`config.mk`:
```
export PLATFORM = asap7
export DESIGN_NAME = ks_pipe_adder_flat
export DESIGN_NICKNAME = d
export VERILOG_FILES = /design/src/rtl/ks_pipe_if.sv /design/src/rtl/ks_pipe_adder.sv /design/src/flat_wrapper.sv
export SDC_FILE = /design/constraint.sdc
export NUM_CORES = 1
export LEC_CHECK = 0
export BUFFER_PORTS_ARGS = -buffer_cell BUFx3_ASAP7_75t_R
export CAP_MARGIN = 0
export CELL_PAD_IN_SITES_DETAIL_PLACEMENT = 1
export CELL_PAD_IN_SITES_GLOBAL_PLACEMENT = 1
export CORE_ASPECT_RATIO = 0.75
export CORE_MARGIN = 1.2
export CORE_UTILIZATION = 45
export CORNER = TC
export CTS_CLUSTER_SIZE = 14
export DETAILED_ROUTE_END_ITERATION = 10
export PLACE_DENSITY_LB_ADDON = 0.1
export SLEW_MARGIN = 5
export SYNTH_ARGS = -nofsm -noshare
export SYNTH_HDL_FRONTEND = slang
export SYNTH_SLANG_ARGS = --single-unit
```
`constraint.sdc`:
```
# times in ps, capacitances in fF
create_clock -name clk -period 510 [get_ports clk]
set_input_delay 102 -clock clk [delete_from_list [all_inputs] [get_ports clk]]
set_output_delay 102 -clock clk [all_outputs]
set_load 10 [all_outputs]
```
`src/rtl/ks_pipe_if.sv`:
```
// Operand/result handshake bundle for ks_pipe_adder.
// The in_sub signal exists only when KS_PIPE_SUB_EN is defined.
`timescale 1ns/1ps
interface ks_pipe_if #(
  parameter int WIDTH = 16
);
  logic             in_valid;
  logic             in_ready;
  logic [WIDTH-1:0] in_a;
  logic [WIDTH-1:0] in_b;
  logic             in_cin;
`ifdef KS_PIPE_SUB_EN
  logic             in_sub;
`endif
  logic             out_valid;
  logic             out_ready;
  logic [WIDTH-1:0] out_sum;
  logic             out_cout;

`ifdef KS_PIPE_SUB_EN
  modport master (
    output in_valid, in_a, in_b, in_cin, in_sub, out_ready,
    input  in_ready, out_valid, out_sum, out_cout
  );
  modport slave (
    input  in_valid, in_a, in_b, in_cin, in_sub, out_ready,
    output in_ready, out_valid, out_sum, out_cout
  );
`else
  modport master (
    output in_valid, in_a, in_b, in_cin, out_ready,
    input  in_ready, out_valid, out_sum, out_cout
  );
  modport slave (
    input  in_valid, in_a, in_b, in_cin, out_ready,
    output in_ready, out_valid, out_sum, out_cout
  );
`endif
endinterface

```
`src/rtl/ks_pipe_adder.sv`:
```
// Pipelined Kogge-Stone adder, STAGE_LEVELS prefix levels per register stage, valid/ready on both sides.
// Optional KS_PIPE_SUB_EN adds in_sub: computes in_a + ~in_b + 1, out_cout = NOT borrow.
`timescale 1ns/1ps
module ks_pipe_adder #(
  parameter int WIDTH        = 16,
  parameter int STAGE_LEVELS = 2
) (
  input  logic     clk,
  input  logic     rst_n,
  ks_pipe_if.slave bus
);
  localparam int LOG2W = $clog2(WIDTH);
  localparam int NSTG  = (LOG2W + STAGE_LEVELS - 1) / STAGE_LEVELS;

  // One prefix level of span 'span': bits below span pass through unchanged.
  function automatic logic [2*WIDTH-1:0] ks_level(input logic [WIDTH-1:0] g,
                                                  input logic [WIDTH-1:0] p,
                                                  input int               span);
    logic [WIDTH-1:0] gn;
    logic [WIDTH-1:0] pn;
    gn = g | (p & (g << span));
    pn = p & ((p << span) | ~({WIDTH{1'b1}} << span));
    return {gn, pn};
  endfunction

  logic [NSTG-1:0]  vld_q;
  logic [WIDTH-1:0] g_q   [NSTG];
  logic [WIDTH-1:0] p_q   [NSTG];
  logic [WIDTH-1:0] po_q  [NSTG];
  logic [NSTG-1:0]  cin_q;
  logic [WIDTH-1:0] grp_g_d [NSTG];
  logic [WIDTH-1:0] grp_p_d [NSTG];

  logic             out_valid_q;
  logic [WIDTH-1:0] out_sum_q;
  logic             out_cout_q;

  logic [WIDTH-1:0] b_eff_d;
  logic [WIDTH-1:0] g0_d;
  logic [WIDTH-1:0] p0_d;
  logic             cin0_d;
  logic [WIDTH-1:0] sum_d;
  logic             cout_d;
  logic             stall_d;
  logic             unused_p_top;

  assign stall_d       = out_valid_q & ~bus.out_ready;
  assign bus.in_ready  = ~stall_d;
  assign bus.out_valid = out_valid_q;
  assign bus.out_sum   = out_sum_q;
  assign bus.out_cout  = out_cout_q;
  assign unused_p_top  = ^grp_p_d[NSTG-1];

  // Stage-0 generate/propagate with the carry-in folded into bit 0.
  always_comb begin
    b_eff_d = bus.in_b;
    cin0_d  = bus.in_cin;
`ifdef KS_PIPE_SUB_EN
    if (bus.in_sub) begin
      b_eff_d = ~bus.in_b;
      cin0_d  = 1'b1;
    end else begin
      b_eff_d = bus.in_b;
      cin0_d  = bus.in_cin;
    end
`endif
    p0_d    = bus.in_a ^ b_eff_d;
    g0_d    = bus.in_a & b_eff_d;
    g0_d[0] = g0_d[0] | (p0_d[0] & cin0_d);
  end

  // Prefix levels evaluated between each pair of pipeline registers.
  always_comb begin
    logic [WIDTH-1:0] gw;
    logic [WIDTH-1:0] pw;
    for (int s = 0; s < NSTG; s++) begin
      gw = g_q[s];
      pw = p_q[s];
      for (int l = 0; (l < STAGE_LEVELS) && ((s * STAGE_LEVELS + l) < LOG2W); l++) begin
        {gw, pw} = ks_level(gw, pw, 1 << (s * STAGE_LEVELS + l));
      end
      grp_g_d[s] = gw;
      grp_p_d[s] = pw;
    end
  end

  // Group generates are the carries out of each bit position.
  always_comb begin
    sum_d  = po_q[NSTG-1] ^ {grp_g_d[NSTG-1][WIDTH-2:0], cin_q[NSTG-1]};
    cout_d = grp_g_d[NSTG-1][WIDTH-1];
  end

  // Pipeline registers: everything holds while the output is stalled.
  always_ff @(posedge clk or negedge rst_n) begin
    if (!rst_n) begin
      vld_q       <= '0;
      cin_q       <= '0;
      out_valid_q <= 1'b0;
      out_sum_q   <= '0;
      out_cout_q  <= 1'b0;
      for (int s = 0; s < NSTG; s++) begin
        g_q[s]  <= '0;
        p_q[s]  <= '0;
        po_q[s] <= '0;
      end
    end else if (!stall_d) begin
      vld_q[0] <= bus.in_valid;
      if (bus.in_valid) begin
        g_q[0]   <= g0_d;
        p_q[0]   <= p0_d;
        po_q[0]  <= p0_d;
        cin_q[0] <= cin0_d;
      end
      for (int s = 1; s < NSTG; s++) begin
        vld_q[s] <= vld_q[s-1];
        if (vld_q[s-1]) begin
          g_q[s]   <= grp_g_d[s-1];
          p_q[s]   <= grp_p_d[s-1];
          po_q[s]  <= po_q[s-1];
          cin_q[s] <= cin_q[s-1];
        end
      end
      // Output data only changes on a real beat so it keeps the last result.
      out_valid_q <= vld_q[NSTG-1];
      if (vld_q[NSTG-1]) begin
        out_sum_q  <= sum_d;
        out_cout_q <= cout_d;
      end
    end
  end
endmodule

```
`src/flat_wrapper.sv`:
```
// flat-port wrapper written by rule: the top's interface ports become plain ports
module ks_pipe_adder_flat 
#(
  parameter int WIDTH        = 16,
  parameter int STAGE_LEVELS = 2
)
  (clk, rst_n, bus_in_valid, bus_in_a, bus_in_b, bus_in_cin, bus_out_ready, bus_in_ready, bus_out_valid, bus_out_sum, bus_out_cout);
  ks_pipe_if #(.WIDTH(WIDTH)) bus_i ();
  input  logic clk;
  input  logic rst_n;
  input wire logic [$bits(bus_i.in_valid)-1:0] bus_in_valid;
  input wire logic [$bits(bus_i.in_a)-1:0] bus_in_a;
  input wire logic [$bits(bus_i.in_b)-1:0] bus_in_b;
  input wire logic [$bits(bus_i.in_cin)-1:0] bus_in_cin;
  input wire logic [$bits(bus_i.out_ready)-1:0] bus_out_ready;
  output wire logic [$bits(bus_i.in_ready)-1:0] bus_in_ready;
  output wire logic [$bits(bus_i.out_valid)-1:0] bus_out_valid;
  output wire logic [$bits(bus_i.out_sum)-1:0] bus_out_sum;
  output wire logic [$bits(bus_i.out_cout)-1:0] bus_out_cout;
  assign bus_i.in_valid = bus_in_valid;
  assign bus_i.in_a = bus_in_a;
  assign bus_i.in_b = bus_in_b;
  assign bus_i.in_cin = bus_in_cin;
  assign bus_i.out_ready = bus_out_ready;
  assign bus_in_ready = bus_i.in_ready;
  assign bus_out_valid = bus_i.out_valid;
  assign bus_out_sum = bus_i.out_sum;
  assign bus_out_cout = bus_i.out_cout;
  ks_pipe_adder #(.WIDTH(WIDTH), .STAGE_LEVELS(STAGE_LEVELS)) u_core (.clk(clk), .rst_n(rst_n), .bus(bus_i));
endmodule
```
`asap7_excerpts/config.mk`:
```
# From asap7/config.mk (excerpt)
# A value set with ?= is a default, which the design's own settings replace.
export DONT_USE_CELLS          = *x1p*_ASAP7* *xp*_ASAP7*
export DONT_USE_CELLS          += SDF* ICG*
export IO_PLACER_H             ?= M4
export IO_PLACER_V             ?= M5
export PLACE_DENSITY ?= 0.60
export MIN_ROUTING_LAYER       ?= M2
export MIN_CLK_ROUTING_LAYER   ?= M4
export MAX_ROUTING_LAYER       ?= M7
```
`asap7_excerpts/tech.lef`:
```
# From asap7/lef/asap7_tech_1x_201209.lef (excerpt)
LAYER M1
  TYPE ROUTING ;
  DIRECTION VERTICAL ;
  PITCH 0.036 ;
  WIDTH 0.018 ;
END M1
LAYER M2
  TYPE ROUTING ;
  DIRECTION HORIZONTAL ;
  WIDTH 0.018 ;
  PITCH 0.045 0.036 ;
END M2
LAYER M3
  TYPE ROUTING ;
  DIRECTION VERTICAL ;
  PITCH 0.036 ;
  WIDTH 0.018 ;
END M3
LAYER M4
  TYPE ROUTING ;
  DIRECTION HORIZONTAL ;
  PITCH 0.048 ;
  WIDTH 0.024 ;
END M4
LAYER M5
  TYPE ROUTING ;
  DIRECTION VERTICAL ;
  PITCH 0.048 ;
  WIDTH 0.024 ;
END M5
LAYER M6
  TYPE ROUTING ;
  DIRECTION HORIZONTAL ;
  PITCH 0.064 ;
  WIDTH 0.032 ;
END M6
LAYER M7
  TYPE ROUTING ;
  DIRECTION VERTICAL ;
  PITCH 0.064 ;
  WIDTH 0.032 ;
  TYPE ROUTING ;
  DIRECTION VERTICAL ;
END M7
# From asap7/lef/asap7sc7p5t_28_R_1x_220121a.lef (excerpt)
SITE asap7sc7p5t
  CLASS CORE ;
  SIZE 0.054 BY 0.270 ;
END asap7sc7p5t
```
`asap7_excerpts/setRC.tcl`:
```
# From asap7/setRC.tcl (excerpt)
# kohm/um and fF/um, for estimates until the routed wires are extracted.
set_layer_rc -layer M2 -resistance 4.62311E-02 -capacitance 1.84542E-01
set_layer_rc -layer M3 -resistance 3.63251E-02 -capacitance 1.53955E-01
set_layer_rc -layer M4 -resistance 2.03083E-02 -capacitance 1.89434E-01
set_layer_rc -layer M5 -resistance 1.93005E-02 -capacitance 1.71593E-01
set_layer_rc -layer M6 -resistance 1.18619E-02 -capacitance 1.76146E-01
set_layer_rc -layer M7 -resistance 1.25311E-02 -capacitance 1.47030E-01
set_wire_rc -signal -resistance 3.23151E-02 -capacitance 1.73323E-01
set_wire_rc -clock -resistance 5.13971E-02 -capacitance 1.44549E-01
```
`asap7_excerpts/cells.lib`:
```
/* Excerpt of the cell library that the flow read, with its values unchanged. It holds, for a
   selection of cell families, the type with the most total area after synthesis of run 1. Some
   cells of the worst setup path after layout of run 1 are included. Some of that path's arcs have
   their delay table, in full. Units and nominal conditions, the same in each file, are given once.
   Everything else is left out. */
/* asap7/lib/NLDM/asap7sc7p5t_AO_RVT_TT_nldm_211120.lib.gz */
library (asap7sc7p5t_AO_RVT_TT_nldm_211120) {
  delay_model : table_lookup;
  capacitive_load_unit (1,ff);
  leakage_power_unit : "1pW";
  time_unit : "1ps";
  voltage_unit : "1V";
  nom_temperature : 25;
  nom_voltage : 0.7;
  operating_conditions (PVT_0P7V_25C) {
    process : 1;
    temperature : 25;
    voltage : 0.7;
  }
  cell (AOI21x1_ASAP7_75t_R) {
    area : 0.11664;
    leakage_power () {
      value : 126.959;
    }
    pin (Y) {
      direction : output;
      function : "(!A1 * !B) + (!A2 * !B)";
      max_capacitance : 23.04;
    }
    pin (A1) {
      direction : input;
      capacitance : 1.11252;
    }
    pin (A2) {
      direction : input;
      capacitance : 0.963289;
    }
    pin (B) {
      direction : input;
      capacitance : 1.13437;
    }
  }
}
/* asap7/lib/NLDM/asap7sc7p5t_INVBUF_RVT_TT_nldm_220122.lib.gz */
library (asap7sc7p5t_INVBUF_RVT_TT_nldm_211120) {
  lu_table_template (delay_template_7x7_x1) {
    variable_1 : input_net_transition;
    variable_2 : total_output_net_capacitance;
  }
  cell (INVx3_ASAP7_75t_R) {
    area : 0.0729;
    pin (Y) {
      direction : output;
      function : "!A";
      max_capacitance : 92.16;
      timing () {
        related_pin : "A";
        timing_sense : negative_unate;
        timing_type : combinational;
        cell_rise (delay_template_7x7_x1) {
          index_1 ("5, 10, 20, 40, 80, 160, 320");
          index_2 ("1.44, 2.88, 5.76, 11.52, 23.04, 46.08, 92.16");
          values ( \
            "5.67439, 7.67368, 11.4875, 19.1466, 34.3457, 64.7798, 125.608", \
            "7.34111, 9.49277, 13.3293, 20.9663, 36.239, 66.6244, 127.381", \
            "9.74644, 12.6132, 17.0909, 24.6852, 39.9343, 70.3694, 131.102", \
            "12.9711, 17.0825, 23.2044, 32.3012, 47.6313, 77.7937, 138.528", \
            "17.4145, 23.0968, 31.5099, 44.1466, 62.6598, 93.1157, 153.597", \
            "23.4806, 31.1677, 43.0006, 60.4669, 86.3194, 123.729, 184.515", \
            "31.9777, 42.3692, 58.5089, 82.7628, 118.345, 170.344, 244.917" \
          );
        }
      }
    }
    pin (A) {
      direction : input;
      capacitance : 1.76686;
    }
  }
}
/* asap7/lib/NLDM/asap7sc7p5t_OA_RVT_TT_nldm_211120.lib.gz */
library (asap7sc7p5t_OA_RVT_TT_nldm_211120) {
  cell (OA21x2_ASAP7_75t_R) {
    area : 0.10206;
    leakage_power () {
      value : 177.822;
    }
    pin (Y) {
      direction : output;
      function : "(A1 * B) + (A2 * B)";
      max_capacitance : 92.16;
    }
    pin (A1) {
      direction : input;
      capacitance : 0.554684;
    }
    pin (A2) {
      direction : input;
      capacitance : 0.584891;
    }
    pin (B) {
      direction : input;
      capacitance : 0.572654;
    }
  }
}
/* asap7/lib/NLDM/asap7sc7p5t_SEQ_RVT_TT_nldm_220123.lib */
library (asap7sc7p5t_SEQ_RVT_TT_nldm_220123) {
  cell (DFFASRHQNx1_ASAP7_75t_R) {
    area : 0.37908;
    leakage_power () {
      value : 288.555;
    }
    pin (QN) {
      direction : output;
      function : "IQN";
      max_capacitance : 46.08;
    }
    pin (CLK) {
      direction : input;
      capacitance : 0.462899;
    }
    pin (D) {
      direction : input;
      capacitance : 0.561679;
    }
    pin (RESETN) {
      direction : input;
      capacitance : 0.73979;
    }
    pin (SETN) {
      direction : input;
      capacitance : 1.07945;
    }
    ff (IQN,IQNN) {
      clear : "!SETN";
      clocked_on : "CLK";
      next_state : "!D";
      preset : "!RESETN";
    }
  }
}
/* asap7/lib/NLDM/asap7sc7p5t_SIMPLE_RVT_TT_nldm_211120.lib.gz */
library (asap7sc7p5t_SIMPLE_RVT_TT_nldm_211120) {
  lu_table_template (delay_template_7x7_x1) {
    variable_1 : input_net_transition;
    variable_2 : total_output_net_capacitance;
  }
  cell (NAND2x1_ASAP7_75t_R) {
    area : 0.08748;
    leakage_power () {
      value : 91.2355;
    }
    pin (Y) {
      direction : output;
      function : "(!A) + (!B)";
      max_capacitance : 46.08;
    }
    pin (A) {
      direction : input;
      capacitance : 0.990183;
    }
    pin (B) {
      direction : input;
      capacitance : 0.990331;
    }
  }
  cell (NOR2x2_ASAP7_75t_R) {
    area : 0.1458;
    pin (Y) {
      direction : output;
      function : "(!A * !B)";
      max_capacitance : 92.16;
      timing () {
        related_pin : "A";
        timing_sense : negative_unate;
        timing_type : combinational;
        cell_fall (delay_template_7x7_x1) {
          index_1 ("5, 10, 20, 40, 80, 160, 320");
          index_2 ("1.44, 2.88, 5.76, 11.52, 23.04, 46.08, 92.16");
          values ( \
            "8.76278, 11.2455, 16.0231, 25.4734, 44.2764, 81.7924, 156.787", \
            "10.4477, 12.9059, 17.7242, 27.2258, 45.9804, 83.4659, 158.431", \
            "13.5865, 16.426, 21.2654, 30.7164, 49.3939, 86.9304, 161.945", \
            "18.053, 21.9103, 27.9938, 37.7915, 56.8479, 94.0475, 168.771", \
            "24.284, 29.2631, 37.7358, 50.7992, 71.1425, 108.77, 183.167", \
            "32.8852, 39.7277, 51.1371, 69.0059, 96.1744, 137.75, 212.391", \
            "44.9719, 53.9471, 69.1675, 93.7369, 130.099, 186.405, 269.296" \
          );
        }
      }
    }
    pin (A) {
      direction : input;
      capacitance : 1.93079;
    }
    pin (B) {
      direction : input;
      capacitance : 2.05083;
    }
  }
  cell (XOR2x2_ASAP7_75t_R) {
    area : 0.16038;
    leakage_power () {
      value : 239.295;
    }
    pin (Y) {
      direction : output;
      function : "(A * !B) + (!A * B)";
      max_capacitance : 92.16;
    }
    pin (A) {
      direction : input;
      capacitance : 0.920837;
    }
    pin (B) {
      direction : input;
      capacitance : 0.972031;
    }
  }
}
```
==> Word level (Yosys, flattened, before mapping) <==
Cells that the tools add are included.
{ "op_classes": {"n_bitwise": 19, "reduce_logical": 3} }
{ "ops": {"columns": ["op", "count"], "rows": [
  ["$and A16 B16 Y16", 8],
  ["$or A16 B16 Y16", 4],
  ["$xor A16 B16 Y16", 2],
  ["$reduce_and A2 Y1", 3],
  ["$and A1 B1 Y1", 2],
  ["$not A1 Y1", 2],
  ["$or A1 B1 Y1", 1]
]} }
{ "totals": {"register_bits": 102, "in_bits": 37, "out_inout_bits": 19, "elab_cells": 33} }

==> Logic depth before layout (Yosys ltp) <==
Gate-level depths: netlist of run 1.
{ "logic_depth": {"depth_word": 5, "ltp_mapped": 6, "ltp_nobuf": 5} }

==> Worst setup path before layout of run 1 <==
Ideal clock, no wire load.
{ "synth_timing": {"kind": "input-to-reg", "start": "input port bus_out_ready", "end": "register u_core.p_q[14] (netlist name)", "setup_time_ps": 27.8, "t_arrival_ps": 242.8, "t_required_ps": 482.2, "slack_ps": 239.4, "stages": 6, "n_path_buf": 2, "path_cell_list": "NOR2x2 -> OR2x2 -> BUFx6f -> BUFx6f -> OR5x1 -> OAI21x1"} }
{ "synth_via": {"elab_chain_cells": 4} }
{ "synth_lines": {"columns": ["element", "line_no", "text"], "rows": [
  ["from (decl)", "flat_wrapper.sv:15", "input wire logic [$bits(bus_i.out_ready)-1:0] bus_out_ready;"],
  ["$not A1 Y1", "ks_pipe_adder.sv:47", "assign stall_d = out_valid_q & ~bus.out_ready;"],
  ["$and A1 B1 Y1", "ks_pipe_adder.sv:47", null],
  ["$not A1 Y1 (no line)", null, null],
  ["$reduce_and A2 Y1 (no line)", null, null],
  ["to (signal, indexed assignment)", "ks_pipe_adder.sv:118", "p_q[s] <= grp_p_d[s-1];"],
  ["to (decl)", "ks_pipe_adder.sv:28", "logic [WIDTH-1:0] p_q [NSTG];"]
]} }
Every way passes these cells.
A chain may end at the register's enable or synchronous reset.

==> Final worst setup path of run 1 <==
{ "layout_timing": {"start": "register u_core.out_valid_q, in the netlist u_core.bus.out_valid", "end": "output port bus_in_ready"} }
{ "layout_via": {"elab_chain_cells": 2} }
{ "layout_lines": {"columns": ["element", "line_no", "text"], "rows": [
  ["from (decl)", "ks_pipe_adder.sv:34", "logic out_valid_q;"],
  ["from (signal assigned)", "ks_pipe_adder.sv:124", "out_valid_q <= vld_q[NSTG-1];"],
  ["$and A1 B1 Y1", "ks_pipe_adder.sv:47", null],
  ["$not A1 Y1 (no line)", null, null],
  ["to (decl)", "flat_wrapper.sv:16", "output wire logic [$bits(bus_i.in_ready)-1:0] bus_in_ready;"]
]} }
Every way passes these cells.

==> Use of the excerpt's cells after synthesis of run 1 <==
{ "synth_cells_by_type": {"columns": ["cell", "count", "total_area_um2"], "rows": [
  ["DFFASRHQNx1", 98, 37.150],
  ["OA21x2", 64, 6.532],
  ["XOR2x2", 32, 5.132],
  ["AOI21x1", 30, 3.499],
  ["NAND2x1", 37, 3.237],
  ["NOR2x2", 1, 0.146],
  ["INVx3", 1, 0.073],
  ["other types (17)", 176, 14.770],
  ["total", 439, 70.538]
]} }

==> Worst setup path after layout of run 1, arc by arc <==
With extracted wires. A load is pins plus wire; the timer also models wire resistance, so a delay can differ from the table's value at that load.
{ "layout_launch": {"kind": "reg-to-output", "launch_clock_arrival_ps": 65.1} }
{ "layout_path_arcs": {"columns": ["cell", "arc", "edges", "wire_delay_in_ps", "input_slew_ps", "load_cap_fF", "arc_delay_ps"], "rows": [
  ["DFFASRHQNx1", "CLK->QN", "rise->rise", 0.0, 25.9, 2.71, 70.6],
  ["NOR2x2", "A->Y", "rise->fall", 0.3, 38.3, 5.38, 26.4],
  ["INVx3", "A->Y", "fall->rise", 0.5, 29.4, 6.49, 20.7],
  ["BUFx3", "A->Y", "rise->rise", 0.5, 26.2, 10.14, 34.0]
]} }
{ "layout_path_end": {"t_arrival_ps": 219.2, "t_required_ps": 408.0, "slack_ps": 188.8} }

==> results of run 1 <==
[power groups by stage]
stage	Combinational [mW]	Clock (mW)	Sequential [mW]
global route	0.463	0.138	0.449
global placement	0.442	0	0.447
finish	0.442	0.129	0.440
floorplan	0.403	0	0.420
detailed placement	0.446	0	0.448
CTS	0.446	0.132	0.441
[synthesized netlist by cell type (5+ instances only)]
| cell type | number | area (um^2) |
|---|---|---|
| AND3x1_ASAP7_75t_R | 25 | 2.19 |
| AO21x1_ASAP7_75t_R | 17 | 1.49 |
| OR2x2_ASAP7_75t_R | 5 | 0.437 |
| AND2x2_ASAP7_75t_R | 18 | 1.57 |
| OAI21x1_ASAP7_75t_R | 17 | 1.98 |
| OR5x1_ASAP7_75t_R | 12 | 1.40 |
| INVx1_ASAP7_75t_R | 33 | 1.44 |
| DFFASRHQNx1_ASAP7_75t_R | 98 | 37.1 |
| XOR2x2_ASAP7_75t_R | 32 | 5.13 |
| AOI21x1_ASAP7_75t_R | 30 | 3.50 |
| BUFx3_ASAP7_75t_R | 7 | 0.612 |
| OA21x2_ASAP7_75t_R | 64 | 6.53 |
| BUFx2_ASAP7_75t_R | 19 | 1.39 |
| NAND2x1_ASAP7_75t_R | 37 | 3.24 |
| OR3x1_ASAP7_75t_R | 13 | 1.14 |
[how the worst max path moves through the flow]
stage | from | endpoint | slack (ps) | depth (start not counted)
2_1_floorplan | bus_out_ready | u_core.p_q[14] | 239 | 6
3_3_place_gp | bus_out_ready | u_core.po_q[5] | 161 | 6
3_5_place_dp | bus_out_ready | u_core.g_q[4] | 160 | 6
4_1_cts | u_core.bus.out_valid | bus_in_ready | 186 | 3
5_1_grt | u_core.bus.out_valid | bus_in_ready | 177 | 3
6_report | u_core.bus.out_valid | bus_in_ready | 189 | 3
[flip-flops by register name, summed over array words and instances, names as in the netlist]
signal,flops
u_core.bus.out_cout,1
u_core.g_q,32
u_core.vld_q,2
u_core.bus.out_sum,16
u_core.po_q,16
u_core.cin_q,2
u_core.bus.out_valid,1
u_core.p_q,28
[stage by stage]
step           hold slack (ps)  instances
6_report                  53.4        658
5_1_grt                   48.6        658
4_1_cts                   51.8        658
3_5_place_dp              56.9        644
3_3_place_gp              56.1        644
2_1_floorplan             54.5        536
[cells by family after synthesis]
family | after synthesis | synth area share [%]
AO/OA/AOI/OAI | 130 | 19.5
AND/OR/NAND/NOR | 115 | 14.9
flip-flops | 98 | 52.7
buffers and inverters | 62 | 5.39
XOR/XNOR | 32 | 7.28
adder cells (fa/ha/maj) | 1 | 0.186
other | 1 | 0.0620
[metal layers]
| metal | GRT usage [%] | share of wire (%) | vias up |
|---|---|---|---|
| M1 | - | - | 1642 |
| M5 | 1.66 | 2.3 | 0 |
| M7 | 0 | 0 | - |
| M3 | 11.4 | 42 | 169 |
| M4 | 2.97 | 8.0 | 25 |
| M6 | 0 | 0 | 0 |
| M2 | 18.6 | 47 | 2442 |
[critical path, delay by kind of cell, from the launching register on]
family,cells,cell delay [ps]
flops,1,71
buf+inv,2,55
simple gates,1,26
[cell type report]
class	instances	area, um^2
Clock buffer	13	1.60
Clock inverter	1	0.0729
Fill cell	1011	69.6
Inverter	34	1.52
Multi-Input combinational cell	278	29.5
Sequential cell	98	37.1
Tap cell	78	2.27
Tie cell	98	4.29
Timing Repair Buffer	58	5.19
==> summary.log, run 1 <==
INFO  run_status     run_status=finished, final reports clean
INFO  drt            m4WireLength=98um
INFO  clock_network  clk-insertion-delay-late=66ps
INFO  sta            fmax=3.11GHz
INFO  power_and_ir_drop power_frac_clock=12.8%
INFO  final_layout   finish.utilization=54.0%
INFO  clock_network  max-clock-path-buffers=2
INFO  clock_network  hold_buffers=0
INFO  setup_path     setup.worst_path.class=reg -> out
INFO  place          gpl.final_weighted_congestion=0.536
INFO  global_route   grt_pass1_vias=4,010
INFO  floorplanning  i_o_pins=56
INFO  setup_path     worstReg2RegEnd=u_core.po_q[5]
INFO  final_layout   final_nets=614
INFO  drt            detailroute.wirelength.m3=516um
INFO  synth          postSynthAreaPerCell=0.161um^2
INFO  global_route   grt_first_pass_wirelength=2020um
INFO  power_and_ir_drop p_seq_share=43.5%
INFO  setup_path     critPathArrivalTime=219ps
INFO  drt            drt-m2-wl=577um
INFO  sta            setup_viol=0
INFO  setup_path     path_cells=NOR2x2, INVx3, BUFx3
INFO  synth          synth_seq_cells=98
INFO  final_layout   mostFrequentLayoutCells=DFFASRHQNx1_ASAP7_75t_R, TIEHIx1_ASAP7_75t_R, OA21x2_ASAP7_75t_R
INFO  clock_network  cts_post_setup_buffers_inserted=0
INFO  synth          async_reset_ff_share=100%
INFO  drt            drt_pass1_iterations=3
INFO  power_and_ir_drop p_total=1.01mW
INFO  final_layout   final_cell_area=81.6um^2
INFO  run            maxCapViolations=0
INFO  final_layout   antennaDiodeCount=0
INFO  sta            setup_slack=189ps
INFO  clock_network  root_buffer_cell=BUFx4_ASAP7_75t_R
INFO  synth          netlist_area=70.5um^2
INFO  power_and_ir_drop switching_part_of_the_total_power=38.6%
INFO  sta            clock-skew-final=4.63ps
INFO  sta            setup_tns=0ps
INFO  synth          register_area_share_after_synthesis=52.7%
INFO  power_and_ir_drop internal_power=0.621mW
INFO  sta            timing.final.hold_violations=0
INFO  sta            grt_setup_unrepaired=no
INFO  setup_path     cp_capture_type=output port
INFO  sta            timing.slew.headroom=32.1%
INFO  setup_path     crit_fanout=6
INFO  final_layout   layout-drive-gt1-share=34.0%
INFO  setup_path     max_stage_delay=71ps
INFO  power_and_ir_drop part_of_the_power_in_combinational_logic=43.7%
INFO  power_and_ir_drop power.switching=0.391mW
INFO  clock_network  tritoncts=done
INFO  clock_network  htree_num_levels=3
INFO  sta            minimum_clock_period_after_layout=321ps
INFO  clock_network  cts_sinks=98
INFO  synth          yosysUniqueCellTypes=24
INFO  drt            post_drt_wl_per_cell=1.85um
INFO  place          minimum_setup_slack_after_placement=160ps
INFO  floorplanning  design.core.area=151um^2
INFO  floorplanning  row_count=39
INFO  power_and_ir_drop total_leakage_power=52.3nW
INFO  global_route   globalRouteOverflowTotal=0
INFO  global_route   grt_max_degree=56
INFO  place          post-dp-hpwl=902um
INFO  clock_network  ctsResizeCount=0
INFO  final_layout   area_growth_syn_to_layout=15.7%
INFO  sta            finalCritPeriodShare=63.0%
INFO  drt            post_drt_via_cell_ratio=6.50
INFO  global_route   grt_util_all_layers=6.95%
INFO  drt            drt_iter0_drc=108
INFO  setup_path     cp-start-kind=flop
INFO  setup_path     crit_required=408ps
INFO  setup_path     cpMaxStageDelayCell=DFFASRHQNx1_ASAP7_75t_R
INFO  clock_network  number_of_buffers_added_by_the_clock_tree_synthesis_step=9
INFO  place          detailed_place.area=80.0um^2
INFO  synth          synthesis.instances=439
INFO  setup_path     rr_startpoint=u_core.bus.out_valid
INFO  sta            final_max_slew_viol_count=0
INFO  setup_path     r2r_slack=201ps
INFO  floorplanning  design.die.area=223um^2
INFO  power_and_ir_drop peakVddDrop=4000uV
INFO  clock_network  path_clk_slew=26ps
INFO  place          port_buffers=55
INFO  drt            wl=1220um
INFO  power_and_ir_drop cellPowerDensity=12,400mW/mm^2
INFO  floorplanning  die_w=16.9um
INFO  synth          synthFlopType=DFFASRHQNx1_ASAP7_75t_R
INFO  setup_path     r2r.worst_path.cells=5
INFO  floorplanning  die_extent_in_y=13.2um
INFO  floorplanning  initial_utilization=46.6%
INFO  drt            ant_nets=0
INFO  drt            vias=4,278
INFO  hold_path      hold_path_class=in -> async
INFO  synth          synthesis.yosys.warnings=1
INFO  sta            worstMarginPinSlew=217ps
INFO  drt            drt_drc_violations_left=0
No activity file was read; power rests on OpenSTA's default activity.
==> run 2, diff against run 1 <==
Settings changed: ABC_AREA from default to 1, CORE_UTILIZATION 45 to 44.
Clock period 510 ps to 270 ps, I/O delays scaled along.
==> run 2 against run 1 <==
  * Register-to-register slack got worse by 190 ps
  * Flip-flop and latch count unchanged
  * Worst hold slack got worse by 50 ps
  * Clock power increased by 91%
  * Clock skew decreased by 0.18 ps
  * Non-clock buffer count increased by 23
  * Power increased by 85%
  * Worst setup slack got worse by 180 ps
  * Largest power group unchanged
==> summary.log, run 2 <==
INFO  sta            fmax=3.85GHz
INFO  floorplanning  initial_utilization=45.6%
INFO  final_layout   antennaDiodeCount=0
INFO  final_layout   registers.top_by_ff_count=u_core.g_q
INFO  power_and_ir_drop total_leakage_power=53.0nW
INFO  setup_path     crit_fanout=3
INFO  floorplanning  die_w=17.3um
INFO  drt            wl=1380um
INFO  hold_path      hold_path_class=in -> reg
INFO  setup_path     critPathArrivalTime=206ps
INFO  clock_network  root_buffer_cell=BUFx4_ASAP7_75t_R
INFO  final_layout   finish.utilization=53.7%
INFO  sta            final.hold.worst_slack=3.90ps
INFO  synth          postSynthAreaPerCell=0.150um^2
INFO  synth          yosys-top-cells-count=DFFASRHQNx1_ASAP7_75t_R, AO21x1_ASAP7_75t_R, NOR2x1_ASAP7_75t_R, INVx1_ASAP7_75t_R, OAI21x1_ASAP7_75t_R
INFO  drt            drt_pass1_iterations=3
INFO  synth          async_reset_ff_share=100%
INFO  power_and_ir_drop p_total=1.87mW
INFO  place          post-dp-hpwl=1050um
INFO  global_route   grt_first_pass_wirelength=2260um
INFO  clock_network  clk-insertion-delay-late=66ps
INFO  drt            post_drt_via_cell_ratio=6.28
INFO  sta            timing.final.hold_violations=0
INFO  setup_path     crit_required=216ps
INFO  power_and_ir_drop peakVddDrop=8210uV
INFO  final_layout   area_growth_syn_to_layout=17.8%
INFO  clock_network  htree_num_levels=3
INFO  drt            vias=4,639
INFO  synth          synth.most_common_cell=DFFASRHQNx1_ASAP7_75t_R
INFO  drt            ant_nets=0
INFO  sta            worstMarginPinSlew=120ps
INFO  synth          yosysUniqueCellTypes=28
INFO  floorplanning  die_extent_in_y=13.5um
INFO  floorplanning  design.core.area=160um^2
INFO  global_route   grt_pass1_vias=4,431
INFO  setup_path     cp_capture_type=output port
INFO  clock_network  tritoncts=done
INFO  final_layout   largest_register_ff_count=32
INFO  floorplanning  i_o_pins=56
INFO  drt            drt_iter0_drc=130
INFO  sta            final_max_slew_viol_count=0
INFO  sta            timing.slew.headroom=62.5%
INFO  global_route   grt_max_degree=41
INFO  synth          synth.area.top_cells=DFFASRHQNx1_ASAP7_75t_R, AO21x1_ASAP7_75t_R, NOR2x1_ASAP7_75t_R
INFO  synth          synthFlopType=DFFASRHQNx1_ASAP7_75t_R
INFO  place          minimum_setup_slack_after_placement=5.68ps
INFO  place          gpl.final_weighted_congestion=0.537
INFO  final_layout   final_nets=693
INFO  clock_network  cts_sinks=98
INFO  setup_path     cp-start-kind=flop
INFO  synth          synth_seq_cells=98
INFO  final_layout   layout_top_registers=u_core.g_q: 32 flops, u_core.p_q: 28 flops
INFO  synth          register_area_share_after_synthesis=51.0%
INFO  floorplanning  design.die.area=234um^2
INFO  power_and_ir_drop cellPowerDensity=21,800mW/mm^2
INFO  global_route   grt_util_all_layers=7.53%
INFO  synth          netlist_area=72.8um^2
INFO  clock_network  number_of_buffers_added_by_the_clock_tree_synthesis_step=9
INFO  clock_network  max-clock-path-buffers=2
INFO  sta            setup_slack=9.93ps
INFO  clock_network  path_clk_slew=27ps
INFO  synth          synthDominantCellAreaShare=51.0%
INFO  run            maxCapViolations=0
INFO  sta            grt_setup_unrepaired=no
INFO  synth          synthesis.yosys.warnings=1
INFO  setup_path     setup.worst_path.class=reg -> out
INFO  global_route   globalRouteOverflowTotal=0
INFO  drt            post_drt_wl_per_cell=1.86um
INFO  place          port_buffers=55
INFO  sta            setup_viol=0
INFO  sta            finalCritPeriodShare=96.3%
INFO  sta            clock-skew-final=4.45ps
INFO  drt            drt_drc_violations_left=0
INFO  run_status     run_status=finished, final reports clean
INFO  floorplanning  row_count=40
INFO  final_layout   n_fill_cell=1,110
INFO  sta            minimum_clock_period_after_layout=260ps
INFO  synth          synthesis.instances=484
INFO  sta            setup_tns=0ps
INFO  final_layout   mostFrequentLayoutCells=DFFASRHQNx1_ASAP7_75t_R, TIEHIx1_ASAP7_75t_R, AO21x1_ASAP7_75t_R, NOR2x1_ASAP7_75t_R, INVx1_ASAP7_75t_R
INFO  synth          yosys.area.top_type=DFFASRHQNx1_ASAP7_75t_R
INFO  final_layout   layout-drive-gt1-share=24.1%
==> run 2: cell count changes after synthesis, sizes merged, moves of 9 or more <==
cell | previous run | this run
OA21 | 64 | 24
OR5 | 12 | 0
BUF | 28 | 17
INV | 34 | 68
AND3 | 25 | 2
AOI21 | 30 | 15
NAND2 | 37 | 24
XOR2 | 32 | 8
XNOR2 | 0 | 9
NOR2 | 3 | 75
AO21 | 17 | 73
OAI21 | 17 | 31
==> run 2: report_power, final <==
group | switching, mW | total, mW | internal (mW) | leakage (nW)
sequential | 0.121 | 0.728 | 0.606 | 16.8
combinational | 0.519 | 0.897 | 0.379 | 34.1
clock | 0.134 | 0.246 | 0.112 | 2.14
==> run 2: routing by layer <==
layer	vias up	wire length (um)	GRT usage, %
M1	1794	-	-
M2	2620	649	20.0
M3	194	588	12.8
M4	31	103	2.59
M5	0	32	2.05
M6	0	0	0
M7	-	0	0
==> run 2: area by class of cell <==
type                       instances  area (um^2)  share of cell area, %
timing repair buffer              81         7.32                   8.53
tap                               80         2.33                   2.72
inverter                          68         3.11                   3.62
clock buffer                      13         1.60                   1.87
sequential                        98         37.1                   43.3
clock inverter                     1       0.0729                 0.0850
multi-input combinational        300         29.9                   34.9
tie                               98         4.29                   5.00
==> run 2: through the flow <==
stage               cells  cell area (um^2)
finish                739              85.8
global route          739              85.8
CTS                   728              84.9
detailed placement    710              82.8
global placement      710              82.8
floorplan             581              77.0
==> run 2: timing repair <==
action / CTS / global route
gates resized for setup: 1 / 3
endpoints found under the setup margin: 1 / 2
hold buffers: 1 / 11
pin swaps: 1 / 0
setup buffers: 3 / 0
hold endpoints to repair: 1 / 10
==> run 2: path summary, 6_finish.rpt <==
check                                           from                     to  slack (ps)  depth (start not counted)
worst max-delay path            u_core.bus.out_valid          bus_out_valid          10                          3
worst min-delay path                     bus_in_b[9]         u_core.p_q[25]           4                          3
worst max register to register  u_core.bus.out_valid    u_core.bus.out_cout          13                          6
worst min register to register       u_core.cin_q[1]        u_core.cin_q[1]          58                          1
max in group asynchronous                      rst_n          u_core.p_q[8]         166                          3
min in group asynchronous                      rst_n  u_core.bus.out_sum[2]          16                          2
==> run 2: critical path, cell delays in order, from the launching register on <==
cell                     delay, ps
DFFASRHQNx1_ASAP7_75t_R         73
BUFx3_ASAP7_75t_R               29
INVx4_ASAP7_75t_R                8
BUFx3_ASAP7_75t_R               28
==> run 2: logic make-up after synthesis <==
family,count (synthesis),share of synthesized area [%]
other,1,0.0601
DFF,98,51.0
adders and majority gates,1,0.180
AOI/OAI and AO/OA,147,20.4
and+or+nand+nor,135,16.7
buffers and inverters,85,7.85
xor gates and xnor gates,17,3.75
==> run 3, diff against run 2 <==
Settings changed: MAX_ROUTING_LAYER from default to M5.
==> run 3 against run 2 <==
  * Final cell count up 0.68%
  * Power up 1.7%
  * Core utilization up 0.34 points
  * Non-clock buffer count up 3
  * Flip-flop and latch count unchanged
  * Register-to-register slack about the same
  * Largest power group unchanged
  * Global-route usage up 2.2 points
  * Worst setup slack better by 1.4 ps
  * First-iteration DRC count down 14%
  * Critical endpoint unchanged
  * Wire length up 0.51%
==> summary.log, run 3 (synthesis gave the netlist of run 2 again) <==
INFO  sta            setup_tns=0ps
INFO  floorplanning  die_extent_in_y=13.5um
INFO  power_and_ir_drop cellPowerDensity=22,000mW/mm^2
INFO  drt            m4WireLength=82um
INFO  setup_path     cp-start-kind=flop
INFO  final_layout   largest_register_ff_count=32
INFO  clock_network  tritoncts=done
INFO  setup_path     r2r.worst_path.cells=6
INFO  drt            ant_nets=0
INFO  drt            detailroute.wirelength.m3=608um
INFO  final_layout   n_fill_cell=1,109
INFO  drt            drt_iter0_drc=112
INFO  power_and_ir_drop switching_part_of_the_total_power=41.1%
INFO  place          port_buffers=55
INFO  place          dp.cells=710
INFO  place          post-dp-hpwl=1050um
INFO  sta            final_max_slew_viol_count=0
INFO  global_route   grt_util_all_layers=9.69%
INFO  setup_path     crit_fanout=3
INFO  sta            finalCritPeriodShare=95.8%
INFO  place          detailed_place.area=82.8um^2
INFO  final_layout   registers.top_by_ff_count=u_core.g_q
INFO  clock_network  root_buffer_cell=BUFx4_ASAP7_75t_R
INFO  hold_path      hold_path_class=in -> reg
INFO  drt            drt-m2-wl=667um
INFO  global_route   grt_pass1_vias=4,416
INFO  setup_path     critPathArrivalTime=205ps
INFO  setup_path     rr_startpoint=u_core.bus.out_valid
INFO  sta            setup_viol=0
INFO  clock_network  max-clock-path-buffers=2
INFO  power_and_ir_drop internal_power=1.12mW
INFO  drt            drt_pass1_iterations=3
INFO  clock_network  htree_num_levels=3
INFO  setup_path     r2r_slack=11ps
INFO  clock_network  path_clk_slew=28ps
INFO  power_and_ir_drop p_seq_share=38.3%
INFO  sta            minimum_clock_period_after_layout=259ps
INFO  drt            vias=4,659
INFO  power_and_ir_drop power.switching=0.782mW
INFO  floorplanning  die_w=17.3um
INFO  setup_path     worstReg2RegEnd=u_core.g_q[10]
INFO  sta            fmax=3.87GHz
INFO  clock_network  cts_sinks=98
INFO  run_status     run_status=finished, final reports clean
INFO  power_and_ir_drop power_frac_clock=14.5%
INFO  sta            worstMarginPinSlew=130ps
INFO  global_route   grt_first_pass_wirelength=2220um
INFO  global_route   grt_max_degree=42
INFO  place          gpl.final_weighted_congestion=0.598
INFO  final_layout   final-seq-area=37.1um^2
INFO  final_layout   final_nets=696
INFO  sta            timing.slew.headroom=59.5%
INFO  final_layout   mostFrequentLayoutCells=DFFASRHQNx1_ASAP7_75t_R, TIEHIx1_ASAP7_75t_R, AO21x1_ASAP7_75t_R, NOR2x1_ASAP7_75t_R, INVx1_ASAP7_75t_R
INFO  setup_path     critical_path.startpoint=u_core.bus.out_valid
INFO  run            maxCapViolations=0
INFO  floorplanning  row_count=40
INFO  final_layout   layout_top_registers=u_core.g_q: 32 flops, u_core.p_q: 28 flops
INFO  power_and_ir_drop total_leakage_power=53.7nW
INFO  final_layout   final_cell_area=86.3um^2
INFO  sta            final.hold.worst_slack=3.66ps
INFO  drt            post_drt_wl_per_cell=1.86um
INFO  setup_path     cp_capture_type=output port
INFO  global_route   globalRouteOverflowTotal=0
INFO  sta            timing.final.hold_violations=0
INFO  setup_path     critPathCapture=bus_out_valid
INFO  floorplanning  design.core.area=160um^2
INFO  drt            wl=1380um
INFO  floorplanning  i_o_pins=56
INFO  final_layout   multi_input_comb_area=29.9um^2
INFO  power_and_ir_drop part_of_the_power_in_combinational_logic=47.2%
INFO  final_layout   finish.cell_count_without_fillers=744
INFO  final_layout   antennaDiodeCount=0
INFO  drt            post_drt_via_cell_ratio=6.26
INFO  drt            drt_drc_violations_left=0
INFO  clock_network  number_of_buffers_added_by_the_clock_tree_synthesis_step=9
INFO  floorplanning  initial_utilization=45.6%
INFO  power_and_ir_drop peakVddDrop=7570uV
INFO  sta            grt_setup_unrepaired=no
INFO  drt            top_layer=M5
INFO  final_layout   area_growth_syn_to_layout=18.5%
INFO  floorplanning  design.die.area=234um^2
INFO  setup_path     crit_required=216ps
INFO  setup_path     setup.worst_path.class=reg -> out
INFO  clock_network  clk-insertion-delay-late=67ps
INFO  sta            clock-skew-final=4.62ps
INFO  final_layout   layout-drive-gt1-share=24.7%
[run 3: cell count changes in the layout (fill, tap and decap cells not counted), sizes merged]
cell,previous run,this run
INV,69,70
BUF,94,98
[run 3: area by class of cell]
type / instances / area share [%]
sequential: 98 / 43.0
tap: 80 / 2.70
inverter: 68 / 3.58
multi-input combinational: 300 / 34.6
clock inverter: 2 / 0.186
clock buffer: 14 / 2.18
tie: 98 / 4.97
timing repair buffer: 84 / 8.70
[run 3: critical path, cell delays in order, from the launching register on]
cell and delay, ps:
DFFASRHQNx1_ASAP7_75t_R 74, BUFx3_ASAP7_75t_R 29, INVx4_ASAP7_75t_R 8, BUFx4f_ASAP7_75t_R 25
[run 3: how the worst min path moves through the flow]
| stage | from | to | slack, ps | cells past startpoint |
|---|---|---|---|---|
| 2_1_floorplan | rst_n | u_core.bus.out_cout | 33 | 0 |
| 3_3_place_gp | u_core.cin_q[1] | u_core.cin_q[1] | 59 | 1 |
| 3_5_place_dp | u_core.cin_q[1] | u_core.cin_q[1] | 59 | 1 |
| 4_1_cts | bus_in_b[14] | u_core.p_q[30] | 0.6 | 3 |
| 5_1_grt | bus_in_b[4] | u_core.p_q[20] | 0.1 | 3 |
| 6_report | bus_in_b[12] | u_core.p_q[28] | 4 | 3 |
[run 3: per-layer routing]
layer | up-vias | global-route usage, %
M7 | - | -
M6 | 0 | -
M5 | 0 | 1.39
M4 | 29 | 2.69
M3 | 174 | 13.2
M2 | 2654 | 19.3
M1 | 1802 | -
[run 3: per-stage QoR]
stage          setup slack, ps  power, mW  utilization (%)
2_1_floorplan             39.5       1.50                -
3_3_place_gp              9.18       1.62             51.8
3_5_place_dp              5.74       1.63             51.8
4_1_cts                   2.77       1.91             53.3
5_1_grt                   2.08       1.97             54.0
6_report                  11.3       1.90             54.0
[run 3: power groups by stage]
stage	Combinational (mW)	Clock (mW)	Sequential [mW]
6_report	0.898	0.275	0.729
5_1_grt	0.942	0.291	0.740
2_1_floorplan	0.775	0	0.725
3_3_place_gp	0.881	0	0.741
4_1_cts	0.899	0.280	0.730
3_5_place_dp	0.889	0	0.744
[run 3: what timing repair did]
action                                  CTS  global route
pin swaps                                 1             1
gates resized for setup                   1             3
endpoints found under the setup margin    2             2
hold endpoints to repair                  4            12
setup buffers                             3             0
hold buffers                              1            14
